`config.mk`:
```
export PLATFORM = asap7
export DESIGN_NAME = branch_resolve_queue_flat
export DESIGN_NICKNAME = d
export VERILOG_FILES = /design/src/rtl/branch_resolve_queue_pkg.sv /design/src/rtl/branch_resolve_queue_if.sv /design/src/rtl/branch_resolve_queue_select.sv /design/src/rtl/branch_resolve_queue.sv /design/src/flat_wrapper.sv
export SDC_FILE = /design/constraint.sdc
export NUM_CORES = 1
export LEC_CHECK = 0
export BUFFER_PORTS_ARGS = -buffer_cell BUFx2_ASAP7_75t_R
export CAP_MARGIN = 5
export CORE_MARGIN = 1.2
export CORE_UTILIZATION = 45
export CORNER = WC
export DETAILED_ROUTE_END_ITERATION = 8
export PLACE_DENSITY = 0.69
export RECOVER_POWER = 25
export SYNTH_ARGS = -nofsm -noshare
export SYNTH_HDL_FRONTEND = slang
export SYNTH_SLANG_ARGS = --single-unit
```
`constraint.sdc`:
```
# times in ps, capacitances in fF
create_clock -name clock -period 820 [get_ports clock]
set_clock_uncertainty 10 [all_clocks]
set_input_delay 41 -clock clock [delete_from_list [all_inputs] [get_ports clock]]
set_output_delay 41 -clock clock [all_outputs]
set_load 1 [all_outputs]
```
`src/rtl/branch_resolve_queue_pkg.sv`:
```
// Shared branch-resolution definitions: mask width, mask type and the complete-stage report packet.
package sys_defs;

    localparam int unsigned B_MASK_WIDTH = 4;
    localparam int unsigned NUM_BR_UNITS = 2;
    localparam int unsigned B_CNT_WIDTH  = $clog2(B_MASK_WIDTH) + 1;

    typedef logic [B_MASK_WIDTH-1:0] B_MASK;

    typedef struct packed {
        logic  valid;
        B_MASK b_mm;
        B_MASK b_mask;
        logic  mispred;
    } BR_RESOLVE_PACKET;

    // Isolates the lowest set bit (two's-complement trick); zero in, zero out.
    function automatic B_MASK lowest_bit(B_MASK m);
        B_MASK neg;
        neg = ~m + B_MASK'(1);
        return m & neg;
    endfunction

endpackage

```
`src/rtl/branch_resolve_queue_if.sv`:
```
// Report bus from the complete stage and resolve bus toward the branch stack.
interface branch_resolve_queue_if;
    import sys_defs::*;

    logic [NUM_BR_UNITS-1:0] br_valid;
    B_MASK [NUM_BR_UNITS-1:0] br_b_mm;
    B_MASK [NUM_BR_UNITS-1:0] br_b_mask;
    logic [NUM_BR_UNITS-1:0] br_mispred;
    B_MASK                   b_mm_resolve;
    logic                    b_mm_mispred;
    B_MASK                   pending_mask;
    logic [B_CNT_WIDTH-1:0]  pending_count;

    modport master (
        output br_valid, br_b_mm, br_b_mask, br_mispred,
        input  b_mm_resolve, b_mm_mispred, pending_mask, pending_count
    );

    modport slave (
        input  br_valid, br_b_mm, br_b_mask, br_mispred,
        output b_mm_resolve, b_mm_mispred, pending_mask, pending_count
    );

endinterface

```
`src/rtl/branch_resolve_queue_select.sv`:
```
// Picks one slot to resolve: oldest mispredict first (lowest index), else lowest valid slot.
module br_resolve_select
    import sys_defs::*;
(
    input  B_MASK                    valid,
    input  B_MASK                    mispred,
    input  B_MASK [B_MASK_WIDTH-1:0] dep,
    output B_MASK                    issue,
    output logic                     issue_mispred
);

    B_MASK vm;
    B_MASK cand;

    always_comb begin
        vm   = valid & mispred;
        cand = '0;
        // A mispredict is oldest when it depends on no other pending mispredict.
        for (int i = 0; i < B_MASK_WIDTH; i++) begin
            cand[i] = vm[i] && ((dep[i] & vm) == '0);
        end
        if (cand != '0) begin
            issue         = lowest_bit(cand);
            issue_mispred = 1'b1;
        end else begin
            issue         = lowest_bit(valid);
            issue_mispred = 1'b0;
        end
    end

endmodule

```
`src/rtl/branch_resolve_queue.sv`:
```
// One slot per branch-mask bit; releases one resolution per cycle, scrubbing and squashing deps.
module branch_resolve_queue
    import sys_defs::*;
(
    input logic                    clock,
    input logic                    reset,
    branch_resolve_queue_if.slave  bus
);

    B_MASK                    valid_q, valid_d;
    B_MASK                    mispred_q, mispred_d;
    B_MASK [B_MASK_WIDTH-1:0] dep_q, dep_d;
    B_MASK                    issue;
    logic                     issue_mispred;
    logic [B_CNT_WIDTH-1:0]   count;

    br_resolve_select u_select (
        .valid         (valid_q),
        .mispred       (mispred_q),
        .dep           (dep_q),
        .issue         (issue),
        .issue_mispred (issue_mispred)
    );

    always_comb begin
        valid_d   = valid_q & ~issue;
        mispred_d = mispred_q;
        dep_d     = dep_q;
        for (int j = 0; j < B_MASK_WIDTH; j++) begin
            dep_d[j] = dep_q[j] & ~issue;
            if (issue_mispred && ((dep_q[j] & issue) != '0)) begin
                valid_d[j] = 1'b0;
            end
        end
        // Incoming writes come last so a recycled bit overrides its own issue/squash clear.
        for (int u = 0; u < NUM_BR_UNITS; u++) begin
            if (bus.br_valid[u] && !(issue_mispred && ((bus.br_b_mask[u] & issue) != '0))) begin
                for (int i = 0; i < B_MASK_WIDTH; i++) begin
                    if (bus.br_b_mm[u][i]) begin
                        valid_d[i]   = 1'b1;
                        mispred_d[i] = bus.br_mispred[u];
                        dep_d[i]     = bus.br_b_mask[u] & ~issue;
                    end
                end
            end
        end
    end

    always_ff @(posedge clock or negedge reset) begin
        if (!reset) begin
            valid_q   <= '0;
            mispred_q <= '0;
            dep_q     <= '0;
        end else begin
            valid_q   <= valid_d;
            mispred_q <= mispred_d;
            dep_q     <= dep_d;
        end
    end

    always_comb begin
        count = '0;
        for (int i = 0; i < B_MASK_WIDTH; i++) begin
            count = count + B_CNT_WIDTH'(valid_q[i]);
        end
    end

    assign bus.b_mm_resolve  = issue;
    assign bus.b_mm_mispred  = issue_mispred;
    assign bus.pending_mask  = valid_q;
    assign bus.pending_count = count;

    for (genvar u = 0; u < NUM_BR_UNITS; u++) begin : g_sva
        a_onehot: assert property (@(posedge clock) disable iff (!reset)
            bus.br_valid[u] |-> $onehot(bus.br_b_mm[u]));
        a_self_dep: assert property (@(posedge clock) disable iff (!reset)
            bus.br_valid[u] |-> ((bus.br_b_mask[u] & bus.br_b_mm[u]) == '0));
        a_overwrite: assert property (@(posedge clock) disable iff (!reset)
            bus.br_valid[u] |-> ((bus.br_b_mm[u] & valid_q & ~issue) == '0));
        for (genvar v = u + 1; v < NUM_BR_UNITS; v++) begin : g_pair
            a_dup: assert property (@(posedge clock) disable iff (!reset)
                (bus.br_valid[u] && bus.br_valid[v]) |-> (bus.br_b_mm[u] != bus.br_b_mm[v]));
        end
    end

endmodule

```
`src/flat_wrapper.sv`:
```
// flat-port wrapper written by rule: the top's interface ports become plain ports
module branch_resolve_queue_flat import sys_defs::*;
  (clock, reset, bus_br_valid, bus_br_b_mm, bus_br_b_mask, bus_br_mispred, bus_b_mm_resolve, bus_b_mm_mispred, bus_pending_mask, bus_pending_count);
  branch_resolve_queue_if bus_i ();
  input logic clock;
  input logic reset;
  input wire logic [$bits(bus_i.br_valid)-1:0] bus_br_valid;
  input wire logic [$bits(bus_i.br_b_mm)-1:0] bus_br_b_mm;
  input wire logic [$bits(bus_i.br_b_mask)-1:0] bus_br_b_mask;
  input wire logic [$bits(bus_i.br_mispred)-1:0] bus_br_mispred;
  output wire logic [$bits(bus_i.b_mm_resolve)-1:0] bus_b_mm_resolve;
  output wire logic [$bits(bus_i.b_mm_mispred)-1:0] bus_b_mm_mispred;
  output wire logic [$bits(bus_i.pending_mask)-1:0] bus_pending_mask;
  output wire logic [$bits(bus_i.pending_count)-1:0] bus_pending_count;
  assign bus_i.br_valid = bus_br_valid;
  assign bus_i.br_b_mm = bus_br_b_mm;
  assign bus_i.br_b_mask = bus_br_b_mask;
  assign bus_i.br_mispred = bus_br_mispred;
  assign bus_b_mm_resolve = bus_i.b_mm_resolve;
  assign bus_b_mm_mispred = bus_i.b_mm_mispred;
  assign bus_pending_mask = bus_i.pending_mask;
  assign bus_pending_count = bus_i.pending_count;
  branch_resolve_queue u_core (.clock(clock), .reset(reset), .bus(bus_i));
endmodule
```
### Yosys cells after proc, flatten, opt, wreduce, memory -nomap -nowiden

Cells that the tools add are included.

| word-level totals | value |
|---|---|
| register bits after elaboration | 24 |
| input bits | 22 |
| output and inout bits | 12 |
| word-level logic and storage cells | 95 |

| operators by class | value |
|---|---|
| add/subtract/negate cells | 5 |
| multiplexer cells | 36 |
| bitwise gates (word level) | 23 |
| reductions and logical operators | 25 |

Operators with widths:

| cell | count |
|---|---|
| $and 4x4->4 | 20 |
| $mux 4 | 13 |
| $mux 16 | 2 |
| $reduce_bool 4->1 | 7 |
| $mux 1 | 21 |
| $logic_not 4->1 | 4 |
| $logic_and 1x1->1 | 12 |
| $not 4->4 | 3 |
| $add 4x1->4 const B | 2 |
| $add 3x1->3 | 2 |
| $add 1x1->2 | 1 |
| $logic_not 1->1 | 2 |

### Depth between registers and ports, before layout

Gate-level depths: netlist of run 1.

| depth | value |
|---|---|
| word-level depth | 16 |
| gate-level depth with buffers | 12 |
| depth with buffers taken out | 9 |

### Modules after synthesis

Synthesis of run 1 repeated with hierarchy kept, for this count alone.

| unflattened totals | value |
|---|---|
| cell total of the unflattened synthesis | 274 |
| area, all modules | 35.386 µm² |

By module, submodules not included:

| module | times used | cells each | area each (µm²) | sequential area each (µm²) |
|---|---|---|---|---|
| branch_resolve_queue | 1 | 240 | 32.178 | 9.098 |
| br_resolve_select | 1 | 34 | 3.208 | 0.000 |

### Worst setup path before layout of run 1

OpenSTA, ideal clock, no wires.

| timing path | value |
|---|---|
| kind | reg-to-reg |
| start | register u_core.valid_q[2], in the netlist u_core.bus.pending_mask[2] |
| end | register u_core.dep_q[5] (netlist name) |
| library setup time | 10.6 ps |
| arrival time | 587.4 ps |
| data required time | 799.4 ps |
| setup slack | 212.0 ps |
| cell stages (with the launch flop) | 10 |
| buffers on the path | 2 |
| period minus slack after synthesis | 608.0 ps |
| cells stage by stage | DFFASRHQNx1 BUFx6f OR2x2 OR5x1 OA211x2 OA211x2 OR4x1 AO221x1 OA211x2 BUFx6f |

RTL lines:

| what | line | source |
|---|---|---|
| start, declared | branch_resolve_queue.sv:10 | `B_MASK valid_q, valid_d;` |
| start signal, assigned | branch_resolve_queue.sv:55 | `valid_q <= valid_d;` |
| end signal, assigned | branch_resolve_queue.sv:57 | `dep_q <= dep_d;` |
| end, declared | branch_resolve_queue.sv:12 | `B_MASK [B_MASK_WIDTH-1:0] dep_q, dep_d;` |

### Worst setup path after layout of run 1

| timing path | value |
|---|---|
| start | register u_core.valid_q[2], in the netlist u_core.bus.pending_mask[2] |
| end | register u_core.dep_q[6] (netlist name) |

| on the way | value |
|---|---|
| cells in the longest elaborated chain, start to end | 16 |
| elaborated cells on any way between the ends | 40 |
| those cells by class | 2 x add/sub; 6 x mux; 15 x bitwise; 17 x reduce/logical |

Ends and longest elaborated chain:

| what | line | source |
|---|---|---|
| $and 4x4->4 | branch_resolve_queue_select.sv:16 | `vm = valid & mispred;` |
| $and 4x4->4 | branch_resolve_queue_select.sv:20 | `cand[i] = vm[i] && ((dep[i] & vm) == '0);` |
| $logic_not 4->1 | branch_resolve_queue_select.sv:20 |  |
| $logic_and 1x1->1 | branch_resolve_queue_select.sv:20 |  |
| $not 4->4 | branch_resolve_queue_pkg.sv:20 | `neg = ~m + B_MASK'(1);` |
| $add 4x1->4 | branch_resolve_queue_pkg.sv:20 |  |
| $and 4x4->4 | branch_resolve_queue_pkg.sv:21 | `return m & neg;` |
| $mux 4 | branch_resolve_queue_select.sv:22 | `if (cand != '0) begin` |
| $and 4x4->4 | branch_resolve_queue.sv:37 | `if (bus.br_valid[u] && !(issue_mispred && ((bus.br_b_mask[u] & issue) != '0))) begin` |
| $reduce_bool 4->1 | branch_resolve_queue.sv:37 |  |
| $logic_and 1x1->1 | branch_resolve_queue.sv:37 |  |
| $logic_not 1->1 | branch_resolve_queue.sv:37 |  |
| $logic_and 1x1->1 | branch_resolve_queue.sv:37 |  |
| $mux 16 | branch_resolve_queue.sv:37 |  |
| $mux 4 | branch_resolve_queue.sv:39 | `if (bus.br_b_mm[u][i]) begin` |
| $mux 16 (*) | branch_resolve_queue.sv:37 |  |

Every way passes the cells marked *; elsewhere a longest branch is shown, timed or not.

==> flow_metrics.env, run 1 <==
export IMPL_status="finished, final reports clean"
export IMPL_m2_usage=0.209
export IMPL_fillers=429
export IMPL_grt_m3_usage=0.176
export IMPL_pwr_share_comb=0.751
export IMPL_setup_worst_path_end_class="register"
export IMPL_critPathKind="register to register"
export IMPL_fp_coreArea_um2=77.4
export IMPL_pin_count=34
export IMPL_min_period_over_period=0.861
export IMPL_dpl_cell_count=383
export IMPL_area_growth_pct=10.3
export IMPL_slew_violations=0
export IMPL_worst_pin_slew_ps=172
export IMPL_start_kind="register"
export IMPL_p_per_area_nw_per_um2=8230
export IMPL_antennaDiodeCount=0
export IMPL_max_cap_violations=0
export IMPL_cts_tree="done"
export IMPL_period_minus_slack_ps=706
export IMPL_worst_slack_ps=114
export IMPL_path_max_fanout=19
export IMPL_grt_pass1_vias=2945
export IMPL_synth_top_area_share=0.249
export IMPL_placementRows=32
export IMPL_sequentialPowerShare=0.211
export IMPL_drt_initial_drc_count=71
export IMPL_ys_warn_count=1
export IMPL_io_buffers=33
export IMPL_ctsResizeCount=0
export IMPL_via_per_inst=8.17
export IMPL_clock_path_buffers=2
export IMPL_cts_setup_buffers=0
export IMPL_ctsRootBufferMaster="BUFx2"
export IMPL_gp_congestion=0.639
export IMPL_clkLatencyLatePin_ps=78
export IMPL_routed_wirelength_um=984
export IMPL_clkTransAtPathRegs_ps=72
export IMPL_yosysUniqueCellTypes=39
export IMPL_htreeDepth=1
export IMPL_final_instance_count_excl_fill=400
export IMPL_busiest_layer="M2"
export IMPL_die_h_um=11.4
export IMPL_grt_max_degree=25
export IMPL_rr_endpoint="u_core.dep_q[6]$_DFF_PN0_"
export IMPL_relSlewSlack=0.463
export IMPL_hold_path_class="input pin to register"
export IMPL_netSwitchingFraction=0.496
export IMPL_power_leakage_nw=352
export IMPL_pre_cts_ws_ps=134
export IMPL_ir_drop_v=0.00347
export IMPL_cp_startpoint="u_core.bus.pending_mask[2]$_DFF_PN0_"
export IMPL_start_util=0.472
export IMPL_ys_ff_latch=24
export IMPL_hold_viol_final=0
export IMPL_drc=0
export IMPL_synth_avg_cell_area_um2=0.124
export IMPL_synth_area_leader_cell="DFFASRHQNx1"
export IMPL_setup_violations_final=0
export IMPL_arrival_ps=750
export IMPL_p_int_w=0.000167
export IMPL_syn_inst=294
export IMPL_timing_rr_start="u_core.bus.pending_mask[2]$_DFF_PN0_"
export IMPL_ant_nets=0
export IMPL_layout_nets=360
export IMPL_grt_overflow_total=0
export IMPL_rsz0062_at_grt="no"
export IMPL_fin_setup_tns_ps=0
export IMPL_synthTopCellsByArea="DFFASRHQNx1 25%, OA211x2 8.6%, AO32x1 6.4%"
export IMPL_cts_buffers=3
export IMPL_cts_sinks=24
export IMPL_fp_dieW_um=11.4
export IMPL_synth_top_flop_cell="DFFASRHQNx1"
export IMPL_grt_usage=0.0886
export IMPL_clkPwrFrac=0.038
export IMPL_p_switching_w=0.000164
export IMPL_synthTopCellsByCount="33 x INVx1, 27 x OA211x2, 24 x DFFASRHQNx1, 22 x BUFx2, 20 x AO32x1"
export IMPL_syn_cell_area_um2=36.5
export IMPL_timing_fmax_mhz=1420
export IMPL_use_m4=0.0203
export IMPL_routedWlPerCell_um=2.46
export IMPL_hpwl_um=749
export IMPL_grt_pass1_wl_um=1520
export IMPL_yosysSeqAreaShare=0.249
export IMPL_endpoint="u_core.dep_q[6]$_DFF_PN0_"
export IMPL_firstDrtPassIters=4
export IMPL_dieArea_um2=130
export IMPL_critPathRequiredTime_ps=864
export IMPL_synthArstFlopShare=1.00
export IMPL_layout_drive_gt1_share=0.366
export IMPL_num_vias=3268
export IMPL_holdBufCountCts=13
export IMPL_r2r_cells=9
export IMPL_synth_most_common_cell="INVx1"
export IMPL_r2r_slack_ps=114
-- power groups by stage --
| stage | logic, W | registers (W) | clock network [W] |
|---|---|---|---|
| 2_1_floorplan | 0.000239 | 0.0000554 | 0 |
| 3_3_place_gp | 0.000240 | 0.0000699 | 0 |
| 3_5_place_dp | 0.000241 | 0.0000701 | 0 |
| 4_1_cts | 0.000246 | 0.0000693 | 0.0000129 |
| 5_1_grt | 0.000259 | 0.0000708 | 0.0000134 |
| 6_report | 0.000249 | 0.0000700 | 0.0000127 |
-- per-layer routing --
| metal | routed length, um | share of wire |
|---|---|---|
| M4 | 135 | 0.14 |
| M2 | 330 | 0.34 |
| M6 | 1 | 0.0010 |
| M7 | 0 | 0 |
| M3 | 480 | 0.49 |
| M5 | 35 | 0.036 |
-- layout by cell type, fill, tap and decap left out, types with 4 or more instances in the layout --
| master | count |
|---|---|
| AOI22x1 | 5 |
| DFFASRHQNx1 | 24 |
| AND2x2 | 14 |
| AND3x1 | 15 |
| NOR3x1 | 7 |
| TIEHIx1 | 24 |
| AO32x1 | 20 |
| OR3x1 | 12 |
| AOI21x1 | 11 |
| INVx1 | 33 |
| OA33x2 | 4 |
| OA211x2 | 27 |
| OR2x2 | 5 |
| AOI211x1 | 4 |
| AO221x1 | 7 |
| OA21x2 | 8 |
| NOR2x1 | 19 |
| NAND2x1 | 11 |
| BUFx2 | 51 |
-- layout make-up --
class	instances	area [um2]	share of cell area
sequential	24	9.10	0.226
timing repair buffer	48	3.50	0.0869
multi-input combinational	202	22.9	0.570
inverter	34	1.53	0.0380
tap	64	1.87	0.0463
clock buffer	3	0.219	0.00543
tie	24	1.05	0.0261
clock inverter	1	0.0729	0.00181
-- critical path, stage by stage (launching register included) --
cell	delay, ps
DFFASRHQNx1	162
OA33x2	88
AND4x2	54
NOR2x2	39
AND2x4	60
INVx4	32
OA211x2	71
NOR3x1	67
AO221x1	54
OA211x2	40
-- cells by family after synthesis --
| family | share of synthesized area |
|---|---|
| simple gates | 0.258 |
| compound gates | 0.360 |
| flops | 0.249 |
| other cells | 0.00120 |
| buf+inv | 0.122 |
| fa+ha+maj | 0.00559 |
| xor+xnor | 0.00439 |
-- metrics by stage --
step / utilization / total power (W) / hold WS, ps / area (um2)
finish: 0.520 / 0.000331 / 4.25 / 40.3
global route: 0.520 / 0.000344 / 2.25 / 40.3
CTS: 0.520 / 0.000328 / 2.87 / 40.3
detailed placement: 0.504 / 0.000311 / 69.7 / 39.0
global placement: 0.504 / 0.000310 / 69.0 / 39.0
floorplan: - / 0.000294 / 2.75 / 37.5
-- worst min-delay path by stage --
| stage | slack [ps] | cells past startpoint | to | startpoint |
|---|---|---|---|---|
| after floorplan | 3 | 0 | u_core.bus.pending_mask[0]$_DFF_PN0_ | reset |
| after global routing | 2 | 4 | u_core.dep_q[15]$_DFF_PN0_ | bus_br_b_mask[7] |
| after global placement | 69 | 1 | u_core.dep_q[7]$_DFF_PN0_ | reset |
| after CTS | 3 | 4 | u_core.dep_q[15]$_DFF_PN0_ | bus_br_b_mask[7] |
| after detailed placement | 70 | 1 | u_core.dep_q[7]$_DFF_PN0_ | reset |
| final | 4 | 3 | u_core.dep_q[7]$_DFF_PN0_ | bus_br_b_mask[7] |
-- state kept, by name, indices dropped and copies added, names as in the netlist --
register	count
u_core.bus.pending_mask	4
u_core.mispred_q	4
u_core.dep_q	16
Note: power is estimated with default switching activity, not from simulation.
==> run 2, diff against run 1 <==
--- a/config.mk
+++ b/config.mk
@@ -12,2 +12,3 @@
 export CORNER = WC
+export CTS_CLUSTER_SIZE = 10
 export DETAILED_ROUTE_END_ITERATION = 8
==> constraint.sdc (replaced) <==
# times in ps, capacitances in fF
create_clock -name clock -period 820 [get_ports clock]
set_clock_uncertainty 10 [all_clocks]
set_input_delay 123 -clock clock [delete_from_list [all_inputs] [get_ports clock]]
set_output_delay 123 -clock clock [all_outputs]
set_load 1 [all_outputs]
==> run 2 against run 1 <==
Against the previous run:
- wire length decreased by 1.2%
- critical path depth is 3 lower
- via count is 2.4% lower
- largest cell class unchanged
- die area stayed put
- fmax shrank 4.6%
==> flow_metrics.env, run 2 (synthesis results as in run 1) <==
export IMPL_worst_pin_slew_ps=170
export IMPL_via_per_inst=8.24
export IMPL_rsz0062_at_grt="no"
export IMPL_dpl_cell_area_um2=39.0
export IMPL_ctsRootBufferMaster="BUFx2"
export IMPL_layout_nets=347
export IMPL_grt_max_degree=25
export IMPL_fin_setup_tns_ps=0
export IMPL_cts_buffers=3
export IMPL_ir_drop_v=0.00346
export IMPL_htreeDepth=1
export IMPL_power_leakage_nw=339
export IMPL_io_buffers=33
export IMPL_wl_m2_um=337
export IMPL_area_growth_pct=7.66
export IMPL_start_util=0.472
export IMPL_critPathRequiredTime_ps=687
export IMPL_ant_nets=0
export IMPL_path_max_fanout=12
export IMPL_hold_path_class="input pin to asynchronous set/reset pin"
export IMPL_firstDrtPassIters=4
export IMPL_drc=0
export IMPL_dr_wl_m4_um=126
export IMPL_period_minus_slack_ps=741
export IMPL_grt_pass1_wl_um=1500
export IMPL_routed_wirelength_um=972
export IMPL_pin_count=34
export IMPL_fp_dieW_um=11.4
export IMPL_fp_coreArea_um2=77.4
export IMPL_largest_reg_flops=16
export IMPL_final_common_cell="BUFx2"
export IMPL_clkLatencyLatePin_ps=80
export IMPL_drt_initial_drc_count=104
export IMPL_antennaDiodeCount=0
export IMPL_hpwl_um=749
export IMPL_grt_pass1_vias=2869
export IMPL_p_per_area_nw_per_um2=8320
export IMPL_die_h_um=11.4
export IMPL_slew_violations=0
export IMPL_layout_common_cells="38 x BUFx2, 33 x INVx1, 27 x OA211x2"
export IMPL_min_period_over_period=0.903
export IMPL_r2r_cells=9
export IMPL_arrival_ps=608
export IMPL_layout_drive_gt1_share=0.341
export IMPL_grt_usage=0.0874
export IMPL_rr_endpoint="u_core.dep_q[5]$_DFF_PN0_"
export IMPL_regMostFlops="u_core.dep_q"
export IMPL_r2r_slack_ps=112
export IMPL_wl_m3_um=475
export IMPL_fillers=430
export IMPL_gp_congestion=0.639
export IMPL_setup_worst_path_end_class="primary output"
export IMPL_cts_tree="done"
export IMPL_setup_violations_final=0
export IMPL_max_cap_violations=0
export IMPL_critPathKind="register to primary output"
export IMPL_clock_path_buffers=2
export IMPL_routedWlPerCell_um=2.51
export IMPL_final_cell_area_um2=39.3
export IMPL_cts_sinks=24
export IMPL_clkTransAtPathRegs_ps=74
export IMPL_status="finished, final reports clean"
export IMPL_timing_rr_start="u_core.bus.pending_mask[2]$_DFF_PN0_"
export IMPL_placementRows=32
export IMPL_whs_ps=49.4
export IMPL_holdBufCountCts=0
export IMPL_start_kind="register"
export IMPL_hold_viol_final=0
export IMPL_cts_setup_buffers=0
export IMPL_num_vias=3190
export IMPL_relSlewSlack=0.469
export IMPL_ctsResizeCount=0
export IMPL_timing_fmax_mhz=1350
export IMPL_dieArea_um2=130
export IMPL_grt_overflow_total=0
## run 2: critical path: stages, from the launching register on
cell         delay, ps
DFFASRHQNx1        167
OA33x2              72
AND4x2              87
NOR2x2              45
NAND2x1             58
INVx1               51
BUFx2               44
## run 2: final cells by class
type	instances	area [um2]	area share
clock inverter	1	0.0729	0.00185
sequential	24	9.10	0.231
tap	64	1.87	0.0475
tie	24	1.05	0.0267
inverter	34	1.53	0.0389
timing repair buffer	35	2.55	0.0649
multi-input combinational	202	22.9	0.583
clock buffer	3	0.219	0.00556
## run 2: how the worst max path moves through the flow
stage	startpoint	to	slack [ps]	cells past startpoint
CTS	u_core.bus.pending_mask[0]$_DFF_PN0_	bus_b_mm_resolve[3]	86	6
finish	u_core.bus.pending_mask[0]$_DFF_PN0_	bus_b_mm_resolve[3]	79	6
floorplan	u_core.bus.pending_mask[2]$_DFF_PN0_	u_core.dep_q[5]$_DFF_PN0_	212	9
global placement	u_core.bus.pending_mask[2]$_DFF_PN0_	u_core.dep_q[15]$_DFF_PN0_	146	9
global route	u_core.bus.pending_mask[0]$_DFF_PN0_	bus_pending_count[1]	55	6
detailed placement	u_core.bus.pending_mask[2]$_DFF_PN0_	u_core.dep_q[15]$_DFF_PN0_	134	9
## run 2: per-stage QoR
| stage | setup slack, ps | instances | power [W] | util |
|---|---|---|---|---|
| final | 79.3 | 387 | 0.000327 | 0.508 |
| after CTS | 86.4 | 387 | 0.000324 | 0.508 |
| after global routing | 54.8 | 387 | 0.000339 | 0.508 |
| after global placement | 146 | 383 | 0.000310 | 0.504 |
| after detailed placement | 134 | 383 | 0.000311 | 0.504 |
| after floorplan | 212 | 317 | 0.000294 | - |
## run 2: power by group
part	leakage (nW)	internal, W	switching, W
combinational	280	0.000115	0.000129
sequential	55.6	0.0000450	0.0000250
clock	3.89	0.00000343	0.00000924
total	339	0.000163	0.000163
## run 2: routing by layer
layer / vias to the layer above / global-route usage / share of wire
M7: - / 0 / 0
M6: 0 / 0 / 0
M5: 0 / 0.0229 / 0.034
M4: 47 / 0.0215 / 0.13
M3: 314 / 0.175 / 0.49
M2: 1702 / 0.204 / 0.35
M1: 1127 / - / -
==> run 3, diff against run 2 <==
- REMOVE_ABC_BUFFERS: not set -> 1
==> run 3 against run 2 <==
Against the previous run:
- cell area shrank 0.37%
- power shrank 1.1%
- first-iteration DRC count grew 9.6%
- clock power is essentially flat
- largest power group unchanged
- count of clock-buffer cells in the layout is the same
==> flow_metrics.env, run 3 (synthesis results as in run 1) <==
export IMPL_hold_path_class="input pin to asynchronous set/reset pin"
export IMPL_path_max_fanout=12
export IMPL_p_per_area_nw_per_um2=8260
export IMPL_max_cap_violations=0
export IMPL_wl_m2_um=345
export IMPL_fp_coreArea_um2=77.4
export IMPL_via_per_inst=8.19
export IMPL_start_util=0.472
export IMPL_htreeDepth=1
export IMPL_routed_wirelength_um=969
export IMPL_clkTransAtPathRegs_ps=74
export IMPL_cp_num_buf_inv=2
export IMPL_status="finished, final reports clean"
export IMPL_largest_reg_flops=16
export IMPL_layout_drive_gt1_share=0.336
export IMPL_power_leakage_nw=338
export IMPL_setup_worst_path_end_class="primary output"
export IMPL_final_instance_count_excl_fill=385
export IMPL_fp_dieW_um=11.4
export IMPL_clkLatencyLatePin_ps=78
export IMPL_io_buffers=33
export IMPL_grt_pass1_vias=2761
export IMPL_worst_pin_slew_ps=232
export IMPL_ir_drop_v=0.00234
export IMPL_dieArea_um2=130
export IMPL_relSlewSlack=0.274
export IMPL_final_common_cell="BUFx2"
export IMPL_path_delay_family="simple AND/OR/NAND/NOR gates"
export IMPL_critPathRequiredTime_ps=687
export IMPL_gp_congestion=0.622
export IMPL_die_h_um=11.4
export IMPL_grt_max_degree=25
export IMPL_cts_sinks=24
export IMPL_dpl_cell_count=381
export IMPL_period_minus_slack_ps=735
export IMPL_start_kind="register"
export IMPL_area_growth_pct=7.27
export IMPL_wl_m3_um=475
export IMPL_total_power_w=0.000324
export IMPL_num_vias=3153
export IMPL_arrival_ps=602
export IMPL_ctsResizeCount=0
export IMPL_placementRows=32
export IMPL_routedWlPerCell_um=2.52
export IMPL_grt_overflow_total=0
export IMPL_grt_usage=0.0880
export IMPL_fin_util=0.506
export IMPL_whs_ps=52.6
export IMPL_fillers=436
export IMPL_grt_pass1_wl_um=1480
export IMPL_ant_nets=0
export IMPL_layout_nets=345
export IMPL_ctsRootBufferMaster="BUFx2"
export IMPL_fin_setup_tns_ps=0
export IMPL_drc=0
export IMPL_cpPeakStageDelay_ps=170
export IMPL_setup_violations_final=0
export IMPL_drt_initial_drc_count=114
export IMPL_min_period_over_period=0.896
export IMPL_holdBufCountCts=0
export IMPL_slowest_stage="DFFASRHQNx1"
export IMPL_hold_viol_final=0
export IMPL_cts_tree="done"
export IMPL_dr_wl_m4_um=134
export IMPL_cp_cell_sequence="OA33x2, AND4x2, NOR2x2, NAND2x1, INVx1, BUFx2"
export IMPL_clock_path_buffers=2
export IMPL_pin_count=34
export IMPL_cts_setup_buffers=0
export IMPL_r2r_slack_ps=94
export IMPL_regMostFlops="u_core.dep_q"
export IMPL_cts_buffers=3
export IMPL_firstDrtPassIters=4
export IMPL_rsz0062_at_grt="no"
export IMPL_hpwl_um=736
export IMPL_slew_violations=0
export IMPL_layout_common_cells="36 x BUFx2, 33 x INVx1, 27 x OA211x2"
export IMPL_antennaDiodeCount=0
export IMPL_critPathKind="register to primary output"
export IMPL_timing_fmax_mhz=1360
==> run 3: final timing paths <==
check                                                     start                       endpoint  cells after the start
setup / recovery           u_core.bus.pending_mask[0]$_DFF_PN0_            bus_b_mm_resolve[3]                      6
hold / removal                                            reset  u_core.mispred_q[2]$_DFF_PN0_                      1
setup reg to reg           u_core.bus.pending_mask[0]$_DFF_PN0_      u_core.dep_q[8]$_DFF_PN0_                      7
hold reg to reg                       u_core.dep_q[4]$_DFF_PN0_      u_core.dep_q[4]$_DFF_PN0_                      2
max in group asynchronous                                 reset     u_core.dep_q[10]$_DFF_PN0_                      1
min in group clock                            bus_br_mispred[1]  u_core.mispred_q[3]$_DFF_PN0_                      2
==> run 3: cell type report <==
class                      count  area (um2)  area share
multi-input combinational    202        22.9       0.585
sequential                    24        9.10       0.232
timing repair buffer          33        2.41      0.0614
tap                           64        1.87      0.0476
inverter                      34        1.53      0.0391
tie                           24        1.05      0.0268
clock buffer                   3       0.219     0.00558
clock inverter                 1      0.0729     0.00186
==> run 3: metrics by stage <==
| stage | area, um2 | setup WS, ps |
|---|---|---|
| 2_1_floorplan | 34.6 | 186 |
| 3_3_place_gp | 38.9 | 125 |
| 3_5_place_dp | 38.9 | 117 |
| 4_1_cts | 39.2 | 89.9 |
| 5_1_grt | 39.2 | 62.3 |
| 6_report | 39.2 | 85.4 |
==> run 3: per-layer routing <==
layer  GRT usage  share of wire  up-vias
M1             -              -     1123
M2         0.217           0.36     1706
M3         0.176           0.49      307
M4        0.0173           0.14       17
M5        0.0136          0.014        0
M6             0              0        0
M7             0              0        -
==> run 3: report_power, final <==
group          internal (W)  switching (W)   total, W
clock            0.00000343     0.00000931  0.0000127
sequential        0.0000450      0.0000255  0.0000705
combinational      0.000113       0.000127   0.000240
total              0.000161       0.000162   0.000324
==> run 3: worst register-to-register path, delay by kind of cell (launching register included) <==
kind / cells / stage delay, ps
AND/OR/NAND/NOR: 2 / 223
flip-flops: 1 / 170
AO/OA/AOI/OAI: 5 / 298
